File: config.mk
export PLATFORM = ihp-sg13g2
export DESIGN_NAME = countdown_timer_flat
export DESIGN_NICKNAME = d
export VERILOG_FILES = /design/src/rtl/countdown_timer_pkg.sv /design/src/rtl/countdown_timer_if.sv /design/src/rtl/countdown_timer_tick_divider.sv /design/src/rtl/countdown_timer.sv /design/src/flat_wrapper.sv
export SDC_FILE = /design/constraint.sdc
export NUM_CORES = 1
export LEC_CHECK = 0
export ABC_AREA = 1
export BUFFER_PORTS_ARGS = -buffer_cell sg13g2_buf_1
export CAP_MARGIN = 30
export CORE_MARGIN = 20
export CORE_UTILIZATION = 64
export CTS_CLUSTER_SIZE = 6
export DETAILED_ROUTE_END_ITERATION = 12
export GPL_ROUTABILITY_DRIVEN = 1
export HOLD_SLACK_MARGIN = 0.15
export PLACE_DENSITY_LB_ADDON = 0.05
export SYNTH_ARGS = -nofsm -noshare
export SYNTH_HDL_FRONTEND = slang
export SYNTH_HIERARCHICAL = 1
export SYNTH_SLANG_ARGS = --single-unit
File: constraint.sdc
create_clock -name clk -period 4.6 [get_ports clk]
set_input_delay 0.23 -clock clk [delete_from_list [all_inputs] [get_ports clk]]
set_output_delay 0.23 -clock clk [all_outputs]
set_load 0.005 [all_outputs]
File: src/rtl/countdown_timer_pkg.sv
// Shared definitions for the countdown timer.
//   state_e            : controller states (IDLE, RUN, PAUSE, EXPIRED)
//   MAX_SECONDS_DEF    : default upper limit of the count (0-99 display)
//   SEC_W              : width of the seconds datapath
//   sat_seconds()      : clamp a loaded value to the upper limit
package countdown_timer_pkg;

  localparam int unsigned SEC_W           = 7;
  localparam int unsigned MAX_SECONDS_DEF = 99;

  typedef enum logic [1:0] {
    ST_IDLE    = 2'd0,
    ST_RUN     = 2'd1,
    ST_PAUSE   = 2'd2,
    ST_EXPIRED = 2'd3
  } state_e;

  function automatic logic [SEC_W-1:0] sat_seconds(input logic [SEC_W-1:0] v,
                                                   input int unsigned       lim);
    logic [31:0] lim_v;
    lim_v = lim;
    return ({25'd0, v} > lim_v) ? lim_v[SEC_W-1:0] : v;
  endfunction

endpackage

File: src/rtl/countdown_timer_if.sv
// Command/status bundle of the countdown timer.
//   load_en/load_value : load a duration (seconds, binary)
//   start/pause/cancel : one-cycle command strobes
//   seconds            : remaining seconds
//   running/paused     : state flags
//   timeout            : one-cycle expiry pulse
// master = command source, slave = timer.
interface countdown_timer_if;
  import countdown_timer_pkg::*;

  logic             load_en;
  logic [SEC_W-1:0] load_value;
  logic             start;
  logic             pause;
  logic             cancel;
  logic [SEC_W-1:0] seconds;
  logic             running;
  logic             paused;
  logic             timeout;

  modport master (
    output load_en, load_value, start, pause, cancel,
    input  seconds, running, paused, timeout
  );

  modport slave (
    input  load_en, load_value, start, pause, cancel,
    output seconds, running, paused, timeout
  );
endinterface

File: src/rtl/countdown_timer_tick_divider.sv
// One-second prescaler.
//   clk, reset : clock / synchronous active-high reset
//   enable     : advance the count this cycle
//   clear      : force the count to 0 (wins over enable)
//   tick       : high in the cycle the count wraps from TICKS-1 to 0
// tick is combinational so the controller can decrement on the same edge
// the prescaler wraps.
module tick_divider #(
  parameter int unsigned TICKS = 4
) (
  input  logic clk,
  input  logic reset,
  input  logic enable,
  input  logic clear,
  output logic tick
);
  localparam int unsigned      W    = (TICKS > 2) ? $clog2(TICKS) : 1;
  localparam logic [W-1:0]     LAST = W'(TICKS - 1);

  logic [W-1:0] cnt_q, cnt_d;

  always_comb begin
    cnt_d = cnt_q;
    tick  = 1'b0;
    if (clear) begin
      cnt_d = '0;
    end else if (enable) begin
      if (cnt_q == LAST) begin
        cnt_d = '0;
        tick  = 1'b1;
      end else begin
        cnt_d = cnt_q + W'(1);
      end
    end
  end

  always_ff @(posedge clk) begin
    if (reset) cnt_q <= '0;
    else       cnt_q <= cnt_d;
  end
endmodule

File: src/rtl/countdown_timer.sv
// Seconds countdown timer with load / start / pause / cancel.
//   clk   : system clock, rising edge
//   reset : synchronous, active-high, overrides every strobe
//   bus   : countdown_timer_if.slave (commands in, seconds/flags/timeout out)
// Strobe priority is cancel > load_en > start > pause; only the highest
// asserted strobe is acted on, even if it is a no-op in the current state.
module countdown_timer
  import countdown_timer_pkg::*;
#(
  parameter int unsigned TICKS_PER_SEC = 100000000,
  parameter int unsigned MAX_SECONDS   = MAX_SECONDS_DEF
) (
  input  logic               clk,
  input  logic               reset,
  countdown_timer_if.slave   bus
);

  state_e           state_q, state_d;
  logic [SEC_W-1:0] secs_q, secs_d;
  logic [SEC_W-1:0] reload_q, reload_d;
  logic             tmo_q, tmo_d;
  logic             running_q, paused_q;

  logic             div_en, div_clr, tick;
  logic             cmd_load, cmd_start, cmd_pause;
  logic             idle_like;

  // Effective (winning) commands after priority resolution.
  assign cmd_load  = !bus.cancel && bus.load_en;
  assign cmd_start = !bus.cancel && !bus.load_en && bus.start;
  assign cmd_pause = !bus.cancel && !bus.load_en && !bus.start && bus.pause;
  assign idle_like = (state_q == ST_IDLE) || (state_q == ST_EXPIRED);

  // Counting continues in RUN unless cancelled or paused; load/start are
  // no-ops there and do not stall the prescaler.
  assign div_en  = (state_q == ST_RUN) && !bus.cancel && !cmd_pause;
  assign div_clr = bus.cancel || (cmd_start && idle_like);

  tick_divider #(.TICKS(TICKS_PER_SEC)) u_div (
    .clk    (clk),
    .reset  (reset),
    .enable (div_en),
    .clear  (div_clr),
    .tick   (tick)
  );

  always_comb begin
    state_d  = state_q;
    secs_d   = secs_q;
    reload_d = reload_q;
    tmo_d    = 1'b0;

    if (bus.cancel) begin
      state_d = ST_IDLE;
      secs_d  = reload_q;
    end else if (cmd_load) begin
      if (idle_like) begin
        reload_d = sat_seconds(bus.load_value, MAX_SECONDS);
        secs_d   = sat_seconds(bus.load_value, MAX_SECONDS);
        state_d  = ST_IDLE;
      end
    end else if (cmd_start) begin
      unique case (state_q)
        ST_IDLE: begin
          if (secs_q != '0) state_d = ST_RUN;
          else              tmo_d   = 1'b1;
        end
        ST_EXPIRED: begin
          secs_d = reload_q;
          if (reload_q != '0) begin
            state_d = ST_RUN;
          end else begin
            state_d = ST_IDLE;
            tmo_d   = 1'b1;
          end
        end
        ST_PAUSE: state_d = ST_RUN;
        default:  ;
      endcase
    end else if (cmd_pause) begin
      if (state_q == ST_RUN) state_d = ST_PAUSE;
    end

    // One-second decrement; RUN always holds a non-zero count.
    if (div_en && tick) begin
      secs_d = secs_q - SEC_W'(1);
      if (secs_q == SEC_W'(1)) begin
        state_d = ST_EXPIRED;
        tmo_d   = 1'b1;
      end
    end
  end

  always_ff @(posedge clk) begin
    if (reset) begin
      state_q   <= ST_IDLE;
      secs_q    <= '0;
      reload_q  <= '0;
      tmo_q     <= 1'b0;
      running_q <= 1'b0;
      paused_q  <= 1'b0;
    end else begin
      state_q   <= state_d;
      secs_q    <= secs_d;
      reload_q  <= reload_d;
      tmo_q     <= tmo_d;
      running_q <= (state_d == ST_RUN);
      paused_q  <= (state_d == ST_PAUSE);
    end
  end

  assign bus.seconds = secs_q;
  assign bus.running = running_q;
  assign bus.paused  = paused_q;
  assign bus.timeout = tmo_q;

endmodule
File: src/flat_wrapper.sv
// flat-port wrapper written by rule: the top's interface ports become plain ports
module countdown_timer_flat import countdown_timer_pkg::*;
#(
  parameter int unsigned TICKS_PER_SEC = 100000000,
  parameter int unsigned MAX_SECONDS   = MAX_SECONDS_DEF
)
  (clk, reset, bus_load_en, bus_load_value, bus_start, bus_pause, bus_cancel, bus_seconds, bus_running, bus_paused, bus_timeout);
  countdown_timer_if bus_i ();
  input  logic clk;
  input  logic reset;
  input wire logic [$bits(bus_i.load_en)-1:0] bus_load_en;
  input wire logic [$bits(bus_i.load_value)-1:0] bus_load_value;
  input wire logic [$bits(bus_i.start)-1:0] bus_start;
  input wire logic [$bits(bus_i.pause)-1:0] bus_pause;
  input wire logic [$bits(bus_i.cancel)-1:0] bus_cancel;
  output wire logic [$bits(bus_i.seconds)-1:0] bus_seconds;
  output wire logic [$bits(bus_i.running)-1:0] bus_running;
  output wire logic [$bits(bus_i.paused)-1:0] bus_paused;
  output wire logic [$bits(bus_i.timeout)-1:0] bus_timeout;
  assign bus_i.load_en = bus_load_en;
  assign bus_i.load_value = bus_load_value;
  assign bus_i.start = bus_start;
  assign bus_i.pause = bus_pause;
  assign bus_i.cancel = bus_cancel;
  assign bus_seconds = bus_i.seconds;
  assign bus_running = bus_i.running;
  assign bus_paused = bus_i.paused;
  assign bus_timeout = bus_i.timeout;
  countdown_timer #(.TICKS_PER_SEC(TICKS_PER_SEC), .MAX_SECONDS(MAX_SECONDS)) u_core (.clk(clk), .reset(reset), .bus(bus_i));
endmodule
# Word level (Yosys, flattened, before mapping)
# Index checks and enable logic that the tools add are counted.
# word_totals
register_bits	46
input_bits	13
output_inout_bits	10
word_cells	72
# op_classes
addsub	2
order_cmp	1
eq_ne	8
muxes	30
bitwise	1
reduce_logical	23
# op_table
cell	count
$mux 7	7
$add 27x1->27 const B	1
$eq 27x27->1 const B	1
$mux 27	1
$mux 2	9
$reduce_bool 7->1	2
$mux 1	11
$logic_and 1x1->1	9
$reduce_bool 4->1	2
$eq 7x1->1 const B	1
$gt 7x7->1 const B	1
$sub 7x1->7 const B	1
$eq 2x2->1 const B	3
$pmux 2 s3	1
$reduce_and 3->1	2
$eq 2x1->1 const B	2
$logic_not 1->1	4
$ne 4x4->1 const B	1
$logic_not 2->1	1
$logic_or 1x1->1	2
$pmux 1 s2	1
$reduce_or 2->1	1
$not 1->1	1

# Logic depth before layout (Yosys ltp)
# Gate-level depths: netlist (run 1).
# logic_depth
depth_word	11
mapped_depth	18
ltp_nobuf	17

# Hierarchy
# The synthesis (run 1) kept the hierarchy.
# by_module_without_submodules
module	instances	cells_per_inst	area_per_inst_um2	seq_area_each_um2
tick_divider	1	170	2494.8	1322.7
countdown_timer	1	186	2266.2	930.8

# Worst setup path after synthesis (run 1)
# No wires, ideal clock.
# synth_timing
path_kind	register to register
from	reg u_core.state_q[0]
to	reg u_core.secs_q[4], in the netlist u_core/bus.seconds[4]
setup_time_ns	0.126
arrival_time_ns	1.556
required_time_ns	4.474
path_slack_ns	2.918
stages_incl_launch_ff	18
path_buffers	1
synth_period_minus_slack_ns	1.682
path_cell_list	dfrbpq_1 > inv_1 > nor3_1 > and2_1 > nand2_2 > inv_4 > nand2_2 > nor2_2 > inv_2 > nor2_2 > nand2_1 > nor3_1 > nand3_1 > buf_8 > inv_1 > nand3b_1 > nand2_1 > a21oi_1
# synth_via
elab_chain_len	8
word_cells_on_any_way	16
classes_between	eq/ne (3); mux (3); reduce/logical (10)
# synth_lines
element	line_no	rtl
start: declaration	countdown_timer.sv:18	state_e state_q, state_d;
start signal: assignment	countdown_timer.sv:103	state_q <= state_d;
$eq 2x1->1 *	countdown_timer.sv:36	assign div_en = (state_q == ST_RUN) && !bus.cancel && !cmd_pause;
$logic_and 1x1->1 * (2 in a row)	countdown_timer.sv:36	
named net u_core.div_en	countdown_timer.sv:24	logic div_en, div_clr, tick;
$mux 1 *	countdown_timer_tick_divider.sv:27	end else if (enable) begin
$mux 1 *	countdown_timer_tick_divider.sv:25	if (clear) begin
named net u_core.tick	countdown_timer.sv:24	
$logic_and 1x1->1 *	countdown_timer.sv:85	if (div_en && tick) begin
$ne 4x4->1 (no line) or $reduce_bool 4->1 (tied branches)	--	
$reduce_and 3->1 (no line)	--	
end signal: assignment	countdown_timer.sv:104	secs_q <= secs_d;
end: declaration	countdown_timer.sv:19	logic [SEC_W-1:0] secs_q, secs_d;
# Mark *: on every way through the listed nets, which the timed path passes. The rest lies on a longest branch.
# A chain may end at the register's enable or synchronous reset.

# Worst setup path in the final report (run 1)
# layout_timing
from	reg u_core.state_q[0]
to	reg u_core.secs_q[5], in the netlist u_core/bus.seconds[5]
# Same word-level chain as after synthesis.

==> metrics.yaml, run 1 <==
global_route:
  grt_pass1_vias: 2384
  grt_max_degree: 9
  grt_pass1_wl_um: 13400
  antenna_found_initial: 0
  grtUsageTotal: 0.0733
  grt-ovfl-total: 0
floorplanning:
  initial_utilization: 0.666
  rows: 22
  dieArea_um2: 15900
  fp.dieW_um: 126
  taps: 0
  die_h_um: 126
  io_pins: 23
  core_um2: 7150
critical_path:
  arrival_ns: 2.25
  critPathMaxFanout: 8
  crit_start: "u_core/state_q[0]$_SDFF_PP0_"
  r2r_end: "u_core/bus.seconds[5]$_SDFFE_PP0P_"
  crit_required_ns: 4.70
  cp-end-kind: "flop"
  rr_worst_depth: 17
  path_class: "reg2reg"
  timing.rr.start: "u_core/state_q[0]$_SDFF_PP0_"
  cp-start-kind: "flop"
  r2r_slack_ns: 2.45
timing:
  period_share: 0.467
  fmax_ghz: 0.466
  max_slew.worst_pin.slew_ns: 0.277
  timing.final.hold_violations: 0
  finClkSkew_ns: 0.00681
  fin_tns_setup_ns: 0
  slew_headroom: 0.889
  setup_violations: 0
  rsz0062_at_grt: "false"
  drv_fanout: 0
  maxSlewViolCount: 0
  min_period_ns: 2.15
final_layout:
  layout.nets: 447
  multiInputGateArea_um2: 2150
  regArea_um2: 2250
  layout-drive-gt1-share: 0.0668
  diodes: 0
  nFillCells: 351
  area_delta_synth_final_pct: 12.8
logic_synthesis:
  synthesis.area_um2: 4760
  seq_area_frac_synth: 0.473
  synth_area_per_cell_um2: 13.4
  ys_warn_count: 5
  ys_ff_latch: 46
  syn_inst: 356
  synth_cell_types: 25
power:
  p_switching_uw: 122
  totalPowerFinal_uw: 761
  combPwrFrac: 0.067
  clkPwrFrac: 0.206
  p_int_uw: 639
  vdd_drop_max_v: 0.00136
  seqPwrFrac: 0.728
  p_leak_uw: 0.127
  switching_share: 0.161
  p_per_area_nw_per_um2: 142
hold_path:
  hold_path_startpoint: "bus_load_value[3]"
  hold_path.class: "in2reg"
  min_path_cells: 3
  hold_end: "u_core/reload_q[3]$_SDFFE_PP0P_"
routing:
  final_antenna_net_count: 0
  first_iter_violations: 198
  avgViaCountPerCell: 5.63
  drcViolationCount: 0
  num_vias: 2444
  wirelength_um: 7880
  wl_per_cell_um: 18.1
  first_pass_iters: 4
clock_network:
  numCtsBuffers: 9
  clock_path_buffers: 2
  cts_setup_buffers: 0
  clock-sinks: 46
  root_buffer: "buf_4"
  path_clk_slew_ns: 0.05
  cts-resized-gates: 0
  ctsHoldBuffers: 0
  cts_tree: "built"
  ctsHtreeMaxLevel: 3
  clkLatencyLatePin_ns: 0.23
placement:
  numPortBuffers: 22
  dp.final_hpwl_um: 6340
  place.gp.congestion: 0.503
outcome:
  status: "complete, no violations"
run:
  drv_cap: 0
==> registers in the layout, summed over array words and instances (netlist names) <==
signal              flops
u_core/reload_q         7
u_core/state_q          2
u_core/bus.paused       1
u_core/bus.running      1
u_core/bus.timeout      1
u_core/u_div/cnt_q     27
u_core/bus.seconds      7
==> cells in the final DEF (no fill, tap or decap), drive strengths merged <==
cell,count
nor2,55
o21ai,20
nor3,24
tiehi,46
inv,54
nand2,70
a21oi,29
and3,1
nand3,17
and2,4
nor2b,14
nand2b,6
buf,36
nor4,3
dfrbpq,46
nand3b,3
nand4,6
==> layout make-up <==
type | instances | share of cell area
Sequential cell | 46 | 0.420
Multi-Input combinational cell | 252 | 0.400
Tie cell | 46 | 0.0622
Inverter | 52 | 0.0554
Timing Repair Buffer | 27 | 0.0365
Clock buffer | 9 | 0.0243
Clock inverter | 2 | 0.00203
==> routing by layer <==
metal   routed length, um  vias up  track usage
Metal2               4380     1052        0.212
Metal5                  5        -            0
Metal4                545        2      0.00180
Metal3               2950      108       0.0956
Metal1                  -     1282            -
==> kinds of logic (layout without fill, tap and decap cells) <==
family | after synthesis | after routing | share of synthesized area
flip-flops | 46 | 46 | 0.473
AND/OR/NAND/NOR | 203 | 203 | 0.358
AO/OA/AOI/OAI | 49 | 49 | 0.0934
other | 2 | 46 | 0.00305
buffers and inverters | 56 | 90 | 0.0724
==> power by group through the flow <==
| stage | Clock [uW] | Sequential [uW] | Combinational, uW |
|---|---|---|---|
| 2_1_floorplan | 0 | 560 | 35.3 |
| 3_3_place_gp | 0 | 561 | 48.5 |
| 3_5_place_dp | 0 | 561 | 49.5 |
| 4_1_cts | 163 | 554 | 49.8 |
| 5_1_grt | 174 | 554 | 57.5 |
| 6_report | 157 | 554 | 50.7 |
==> critical path, cell delays in order, from the launching register on <==
cell	delay, ns
dfrbpq_1	0.26
inv_1	0.06
nor3_1	0.11
and2_1	0.18
nand2_2	0.08
inv_4	0.04
nand2_2	0.05
nor2_2	0.10
inv_2	0.06
nor2_2	0.09
nand2_1	0.13
nor3_1	0.15
nand3_1	0.17
buf_1	0.18
inv_1	0.15
nand3_1	0.10
nand2_1	0.06
a21oi_1	0.06
==> worst max-delay path by stage <==
stage	endpoint	slack, ns	cells past startpoint
6_report	u_core/bus.seconds[5]$_SDFFE_PP0P_	2.45	17
4_1_cts	u_core/bus.seconds[1]$_SDFFE_PP0P_	2.49	17
2_1_floorplan	u_core/bus.seconds[4]$_SDFFE_PP0P_	2.92	17
3_5_place_dp	u_core/bus.seconds[1]$_SDFFE_PP0P_	2.46	17
5_1_grt	u_core/bus.seconds[4]$_SDFFE_PP0P_	2.26	17
3_3_place_gp	u_core/bus.seconds[4]$_SDFFE_PP0P_	2.57	17
==> cell usage after synthesis <==
cell type | instances | share of area
nor2_1 | 49 | 0.075
nand4_1 | 6 | 0.014
inv_4 | 1 | 0.0023
inv_1 | 46 | 0.053
buf_1 | 2 | 0.0030
nor3_1 | 22 | 0.042
nor3_2 | 2 | 0.0069
nand3_1 | 17 | 0.032
o21ai_1 | 20 | 0.038
nor2b_1 | 13 | 0.025
nand2_1 | 65 | 0.099
and2_1 | 4 | 0.0076
nand2b_1 | 6 | 0.011
nand2_2 | 5 | 0.011
nor4_1 | 3 | 0.0069
dfrbpq_1 | 46 | 0.47
buf_2 | 1 | 0.0019
and3_1 | 1 | 0.0027
a21oi_1 | 29 | 0.055
inv_2 | 5 | 0.0076
tiehi | 2 | 0.0030
buf_8 | 1 | 0.0050
nor2b_2 | 1 | 0.0027
nand3b_1 | 3 | 0.0080
nor2_2 | 6 | 0.014
==> through the flow <==
stage	cells	worst slack, ns	util	hold slack (ns)	cell area [um2]
after floorplan	400	2.92	-	0.262	5080
after global placement	423	2.57	0.732	0.275	5230
after detailed placement	423	2.46	0.732	0.274	5230
after CTS	434	2.49	0.752	0.195	5370
after global routing	434	2.26	0.752	0.212	5370
final	434	2.45	0.752	0.204	5370
Note: power is estimated with default switching activity, not from simulation.
==> inputs of run 2 (changes only) <==
--- a/config.mk
+++ b/config.mk
@@ -8,8 +8,9 @@
 export ABC_AREA = 1
 export BUFFER_PORTS_ARGS = -buffer_cell sg13g2_buf_1
 export CAP_MARGIN = 30
+export CORE_ASPECT_RATIO = 2
 export CORE_MARGIN = 20
-export CORE_UTILIZATION = 64
+export CORE_UTILIZATION = 59
 export CTS_CLUSTER_SIZE = 6
 export DETAILED_ROUTE_END_ITERATION = 12
 export GPL_ROUTABILITY_DRIVEN = 1
==> constraint.sdc (replaced) <==
create_clock -name clk -period 2.1 [get_ports clk]
set_input_delay 0.105 -clock clk [delete_from_list [all_inputs] [get_ports clk]]
set_output_delay 0.105 -clock clk [all_outputs]
set_load 0.005 [all_outputs]
==> metrics.yaml, run 2 (same netlist as run 1, synthesis figures left out) <==
routing:
  wl_metal4_um: 824  # +51%
  drcViolationCount: 0  # unchanged
  final_antenna_net_count: 0  # unchanged
  wl_per_cell_um: 19.2  # +5.6%
  wl_metal2_um: 5080  # +16%
  wirelength_um: 8530  # +8.3%
  first_iter_violations: 152  # -23%
  num_vias: 2509  # +2.7%
  first_pass_iters: 4  # unchanged
  avgViaCountPerCell: 5.64  # +0.12%
  dr_wl_metal3_um: 2620  # -11%
timing:
  maxSlewViolCount: 0  # unchanged
  rsz0062_at_grt: "false"
  finClkSkew_ns: 0.00618  # -0.000631 ns
  timing.final.hold_violations: 0  # unchanged
  slew_headroom: 0.876  # -0.0130
  fmax_ghz: 0.525  # +13%
  max_slew.worst_pin.slew_ns: 0.310  # +0.0327 ns
  drv_fanout: 0  # unchanged
  fin_tns_setup_ns: 0  # unchanged
  setup_violations: 0  # unchanged
  min_period_ns: 1.90  # -0.243 ns
  period_share: 0.907  # +0.440
  whs_ns: 0.178  # -0.0259 ns
final_layout:
  diodes: 0  # unchanged
  nFillCells: 399  # +14%
  layout.nets: 458  # +2.5%
  final_common_cell: "nand2_1"
  top_register: "u_core/u_div/cnt_q"
  layout-drive-gt1-share: 0.0742  # +0.00734
  area_delta_synth_final_pct: 16.1
  design_area_um2: 5530  # +2.9%
  layout_common_cells: "nand2_1 (64), nor2_1 (49), inv_1 (47), dfrbpq_1 (46), tiehi (46)"
  largest_reg_flops: 27  # unchanged
floorplanning:
  die_h_um: 167  # +32%
  rows: 32  # +45%
  initial_utilization: 0.621  # -0.0451
  fp.dieW_um: 104  # -18%
  taps: 0  # unchanged
  dieArea_um2: 17300  # +8.5%
  io_pins: 23  # unchanged
  core_um2: 7660  # +7.3%
critical_path:
  rr_worst_depth: 17  # unchanged
  critPathMaxFanout: 6  # -2
  cp-start-kind: "flop"
  path_class: "reg2reg"
  crit_required_ns: 2.20  # -2.50 ns
  cp-end-kind: "flop"
  arrival_ns: 2.01  # -0.24 ns
placement:
  place.gp.congestion: 0.497  # -1.2%
  dpl-instance-area_um2: 5250  # +0.42%
  numPortBuffers: 22  # unchanged
  dp.final_hpwl_um: 6810  # +7.4%
outcome:
  status: "complete, no violations"
run:
  drv_cap: 0  # unchanged
power:
  p_per_area_nw_per_um2: 305  # +110%
  p_leak_uw: 0.147  # +16%
  vdd_drop_max_v: 0.00199  # +47%
global_route:
  grtUsageTotal: 0.0728  # -0.000505
  grt_pass1_vias: 2305  # -3.3%
  grt-ovfl-total: 0  # unchanged
  grt_max_degree: 9  # unchanged
  grt_pass1_wl_um: 13700  # +2.4%
  antenna_found_initial: 0  # unchanged
clock_network:
  ctsHtreeMaxLevel: 3  # unchanged
  clock_path_buffers: 2  # unchanged
  path_clk_slew_ns: 0.05  # about the same
  root_buffer: "buf_4"
  clkLatencyLatePin_ns: 0.23  # about the same
  numCtsBuffers: 9  # unchanged
  cts_tree: "built"
  clock-sinks: 46  # unchanged
hold_path:
  hold_path.class: "in2reg"
  min_path_cells: 4  # +1
==> run 2: cell types whose count changed in the layout (fill, tap and decap cells not counted), sizes merged <==
cell / delta
buf: +4
dlygate4sd3: +7
==> run 2: what timing repair did <==
| action | 4_1_cts | 5_1_grt |
|---|---|---|
| setup buffers | 0 | 1 |
| hold buffers | 7 | 0 |
| endpoints found under the hold margin | 7 | 0 |
| setup endpoints to repair | 0 | 11 |
| gates resized for setup | 0 | 3 |
==> run 2: path summary, 6_finish.rpt <==
path / end / startpoint / slack [ns]
worst max-delay path: u_core/bus.seconds[4]$_SDFFE_PP0P_ / u_core/state_q[0]$_SDFF_PP0_ / 0.20
worst min-delay path: u_core/reload_q[2]$_SDFFE_PP0P_ / bus_load_value[2] / 0.18
worst max register to register: u_core/bus.seconds[4]$_SDFFE_PP0P_ / u_core/state_q[0]$_SDFF_PP0_ / 0.20
worst min register to register: u_core/u_div/cnt_q[24]$_SDFFE_PP0P_ / u_core/u_div/cnt_q[24]$_SDFFE_PP0P_ / 0.29
==> run 2: layer usage <==
layer	share of wire	GRT usage
Metal3	0.31	0.0791
Metal2	0.60	0.229
Metal5	0	0
Metal4	0.097	0.00306
==> run 2: area by class of cell <==
cell class,instances,area [um2],area share
clock buffer,9,131,0.0236
clock inverter,2,10.9,0.00197
inverter,52,299,0.0542
multi-input combinational,252,2150,0.390
sequential,46,2250,0.408
tie,46,334,0.0604
timing repair buffer,38,347,0.0627
==> run 2: critical path: stages, from the launching register on <==
cell,delay (ns)
dfrbpq_1,0.24
inv_1,0.05
nor3_1,0.14
and2_2,0.18
nand2_2,0.07
inv_4,0.04
nand2_2,0.05
nor2_2,0.10
inv_2,0.06
nor2_2,0.10
nand2_2,0.09
nor3_1,0.11
nand3_1,0.10
buf_4,0.11
buf_1,0.09
o21ai_1,0.07
nand2_1,0.08
a21oi_1,0.07
==> run 2: metrics by stage <==
stage / total power [uW] / setup slack [ns] / std cells / util
2_1_floorplan: 1300 / 0.418 / 400 / -
3_3_place_gp: 1340 / 0.177 / 426 / 0.685
3_5_place_dp: 1340 / 0.0756 / 426 / 0.685
4_1_cts: 1690 / 0.0470 / 444 / 0.719
5_1_grt: 1740 / 0.00921 / 445 / 0.721
6_report: 1680 / 0.196 / 445 / 0.721
==> run 2: report_power, final <==
part / internal, uW / switching (uW)
clock network: 160 / 189
registers: 1200 / 10.6
logic: 43.9 / 77.6
==> inputs of run 3 (changes only) <==
--- a/config.mk
+++ b/config.mk
@@ -10,12 +10,13 @@
 export CAP_MARGIN = 30
 export CORE_ASPECT_RATIO = 2
 export CORE_MARGIN = 20
-export CORE_UTILIZATION = 59
+export CORE_UTILIZATION = 54
 export CTS_CLUSTER_SIZE = 6
 export DETAILED_ROUTE_END_ITERATION = 12
 export GPL_ROUTABILITY_DRIVEN = 1
 export HOLD_SLACK_MARGIN = 0.15
 export PLACE_DENSITY_LB_ADDON = 0.05
+export SKIP_LAST_GASP = 1
 export SYNTH_ARGS = -nofsm -noshare
 export SYNTH_HDL_FRONTEND = slang
 export SYNTH_HIERARCHICAL = 1
==> constraint.sdc (replaced) <==
create_clock -name clk -period 1.5 [get_ports clk]
set_input_delay 0.075 -clock clk [delete_from_list [all_inputs] [get_ports clk]]
set_output_delay 0.075 -clock clk [all_outputs]
set_load 0.005 [all_outputs]
==> metrics.yaml, run 3 (same netlist as run 1, synthesis figures left out) <==
timing:
  setup_violations: 6  # +6
  slew_headroom: 0.908  # +0.0319
  fin_tns_setup_ns: -0.129  # -0.129 ns
  timing.final.hold_violations: 0  # unchanged
  max_slew.worst_pin.slew_ns: 0.230  # -0.0799 ns
  rsz0062_at_grt: "true"
  drv_fanout: 0  # unchanged
  period_share: 1.02  # +0.114
  fin_ws_ns: -0.0308  # -0.226 ns
  maxSlewViolCount: 0  # unchanged
  finClkSkew_ns: 0.00674  # +0.000564 ns
  whs_ns: 0.193  # +0.0148 ns
  fmax_ghz: 0.653  # +24%
  min_period_ns: 1.53  # -0.374 ns
routing:
  dr_wl_metal3_um: 2770  # +5.5%
  drcViolationCount: 0  # unchanged
  avgViaCountPerCell: 5.34  # -5.2%
  num_vias: 2608  # +3.9%
  wl_per_cell_um: 19.1  # -0.11%
  first_pass_iters: 4  # unchanged
  first_iter_violations: 201  # +32%
  wl_metal4_um: 898  # +9.0%
  final_antenna_net_count: 0  # unchanged
  wirelength_um: 9340  # +9.5%
  wl_metal2_um: 5680  # +12%
clock_network:
  path_clk_slew_ns: 0.05  # about the same
  clock-sinks: 46  # unchanged
  clkLatencyLatePin_ns: 0.24  # about the same
  root_buffer: "buf_4"
  cts_tree: "built"
  ctsHtreeMaxLevel: 3  # unchanged
  clock_path_buffers: 2  # unchanged
  numCtsBuffers: 9  # unchanged
final_layout:
  area_delta_synth_final_pct: 24.8
  layout_common_cells: "buf_1 (69), nand2_1 (64), tiehi (46)"
  design_area_um2: 5940  # +7.5%
  final_common_cell: "buf_1"
  finalNonFillerCells: 488  # +9.7%
  top_register: "u_core/u_div/cnt_q"
  layout.nets: 496  # +8.3%
  diodes: 0  # unchanged
  layout-drive-gt1-share: 0.105  # +0.0304
  utilization: 0.703  # -0.0183
  nFillCells: 442  # +11%
  largest_reg_flops: 27  # unchanged
critical_path:
  crit_required_ns: 1.61  # -0.59 ns
  arrival_ns: 1.64  # -0.37 ns
  critPathMaxFanout: 5  # -1
  cp-end-kind: "flop"
  cp-start-kind: "flop"
  path_class: "reg2reg"
power:
  vdd_drop_max_v: 0.00666  # +230%
  p_leak_uw: 0.176  # +20%
  p_per_area_nw_per_um2: 409  # +34%
floorplanning:
  initial_utilization: 0.563  # -0.0579
  taps: 0  # unchanged
  die_h_um: 173  # +3.4%
  dieArea_um2: 18400  # +6.3%
  io_pins: 23  # unchanged
  core_um2: 8450  # +10%
  fp.dieW_um: 106  # +2.8%
  rows: 34  # +6.3%
global_route:
  grt_pass1_vias: 2348  # +1.9%
  grt_max_degree: 9  # unchanged
  grt-ovfl-total: 0  # unchanged
  antenna_found_initial: 0  # unchanged
  grtUsageTotal: 0.0750  # +0.00220
  grt_pass1_wl_um: 14500  # +5.8%
placement:
  dp.final_hpwl_um: 7410  # +8.9%
  dp.cells: 447  # +4.9%
  place.gp.congestion: 0.501  # +0.87%
  dpl-instance-area_um2: 5440  # +3.6%
  numPortBuffers: 22  # unchanged
run:
  drv_cap: 0  # unchanged
outcome:
  violations: "setup timing"
  status: "finished, violations left"
hold_path:
  hold_path.class: "in2reg"
## run 3: cell count changes in the layout (fill, tap and decap cells not counted), moves of 3 or more
cell and change:
a21oi_1 -3, a21oi_2 +3, nor2_1 -4, buf_1 +39, nor3_1 -4, nor3_2 +4
nor2_2 +4
## run 3: through the flow
step / setup WS (ns) / power, uW
global placement: -0.0192 / 1880
finish: -0.0308 / 2430
global route: -0.153 / 2520
floorplan: -0.0316 / 1830
detailed placement: -0.0543 / 1880
CTS: -0.0384 / 2440
## run 3: layout make-up
| cell class | instances | area (um2) | area share |
|---|---|---|---|
| clock buffers | 14 | 167 | 0.0281 |
| clock inverters | 2 | 10.9 | 0.00183 |
| inverters | 52 | 307 | 0.0516 |
| multi-input cells | 252 | 2220 | 0.373 |
| flip-flops and latches | 46 | 2260 | 0.380 |
| tie cells | 46 | 334 | 0.0562 |
| repair buffers | 76 | 651 | 0.110 |
## run 3: layer usage
| metal | global-route usage | part of all wire |
|---|---|---|
| Metal2 | 0.236 | 0.61 |
| Metal3 | 0.0759 | 0.30 |
| Metal4 | 0.0111 | 0.096 |
| Metal5 | 0 | 0 |
## run 3: worst max-delay path, stage by stage, from the launching register on
cell and delay [ns]:
dfrbpq_2 0.19, inv_2 0.03, nor3_2 0.09, and2_2 0.13, nand2_2 0.06, inv_4 0.03, nand2_2 0.05, nor2_2 0.07
inv_2 0.04, nor2_2 0.06, nand2_2 0.06, nor3_2 0.07, nand3_1 0.11, buf_4 0.12, buf_1 0.10, a21oi_2 0.07
nor2_1 0.05, nor2_1 0.07
## run 3: report_power, final
part           total [uW]  switching [uW]  internal, uW
clock                 547             285           262
sequential           1700            14.1          1680
combinational         185             116          68.6
## run 3: worst paths after layout
check | cells past startpoint | slack [ns] | startpoint | endpoint
hold reg to reg | 2 | 0.29 | u_core/u_div/cnt_q[24]$_SDFFE_PP0P_ | u_core/u_div/cnt_q[24]$_SDFFE_PP0P_
setup reg to reg | 17 | -0.03 | u_core/state_q[0]$_SDFF_PP0_ | u_core/bus.seconds[3]$_SDFFE_PP0P_
setup / recovery | 17 | -0.03 | u_core/state_q[0]$_SDFF_PP0_ | u_core/bus.seconds[3]$_SDFFE_PP0P_
hold / removal | 5 | 0.19 | reset | u_core/u_div/cnt_q[9]$_SDFFE_PP0P_
## run 3: repair_timing
action / CTS / global route
setup buffers: 13 / 5
hold endpoints to repair: 7 / 0
pin swaps: 8 / 10
hold buffers: 8 / 0
endpoints found under the setup margin: 9 / 28
gates resized for setup: 1 / 13
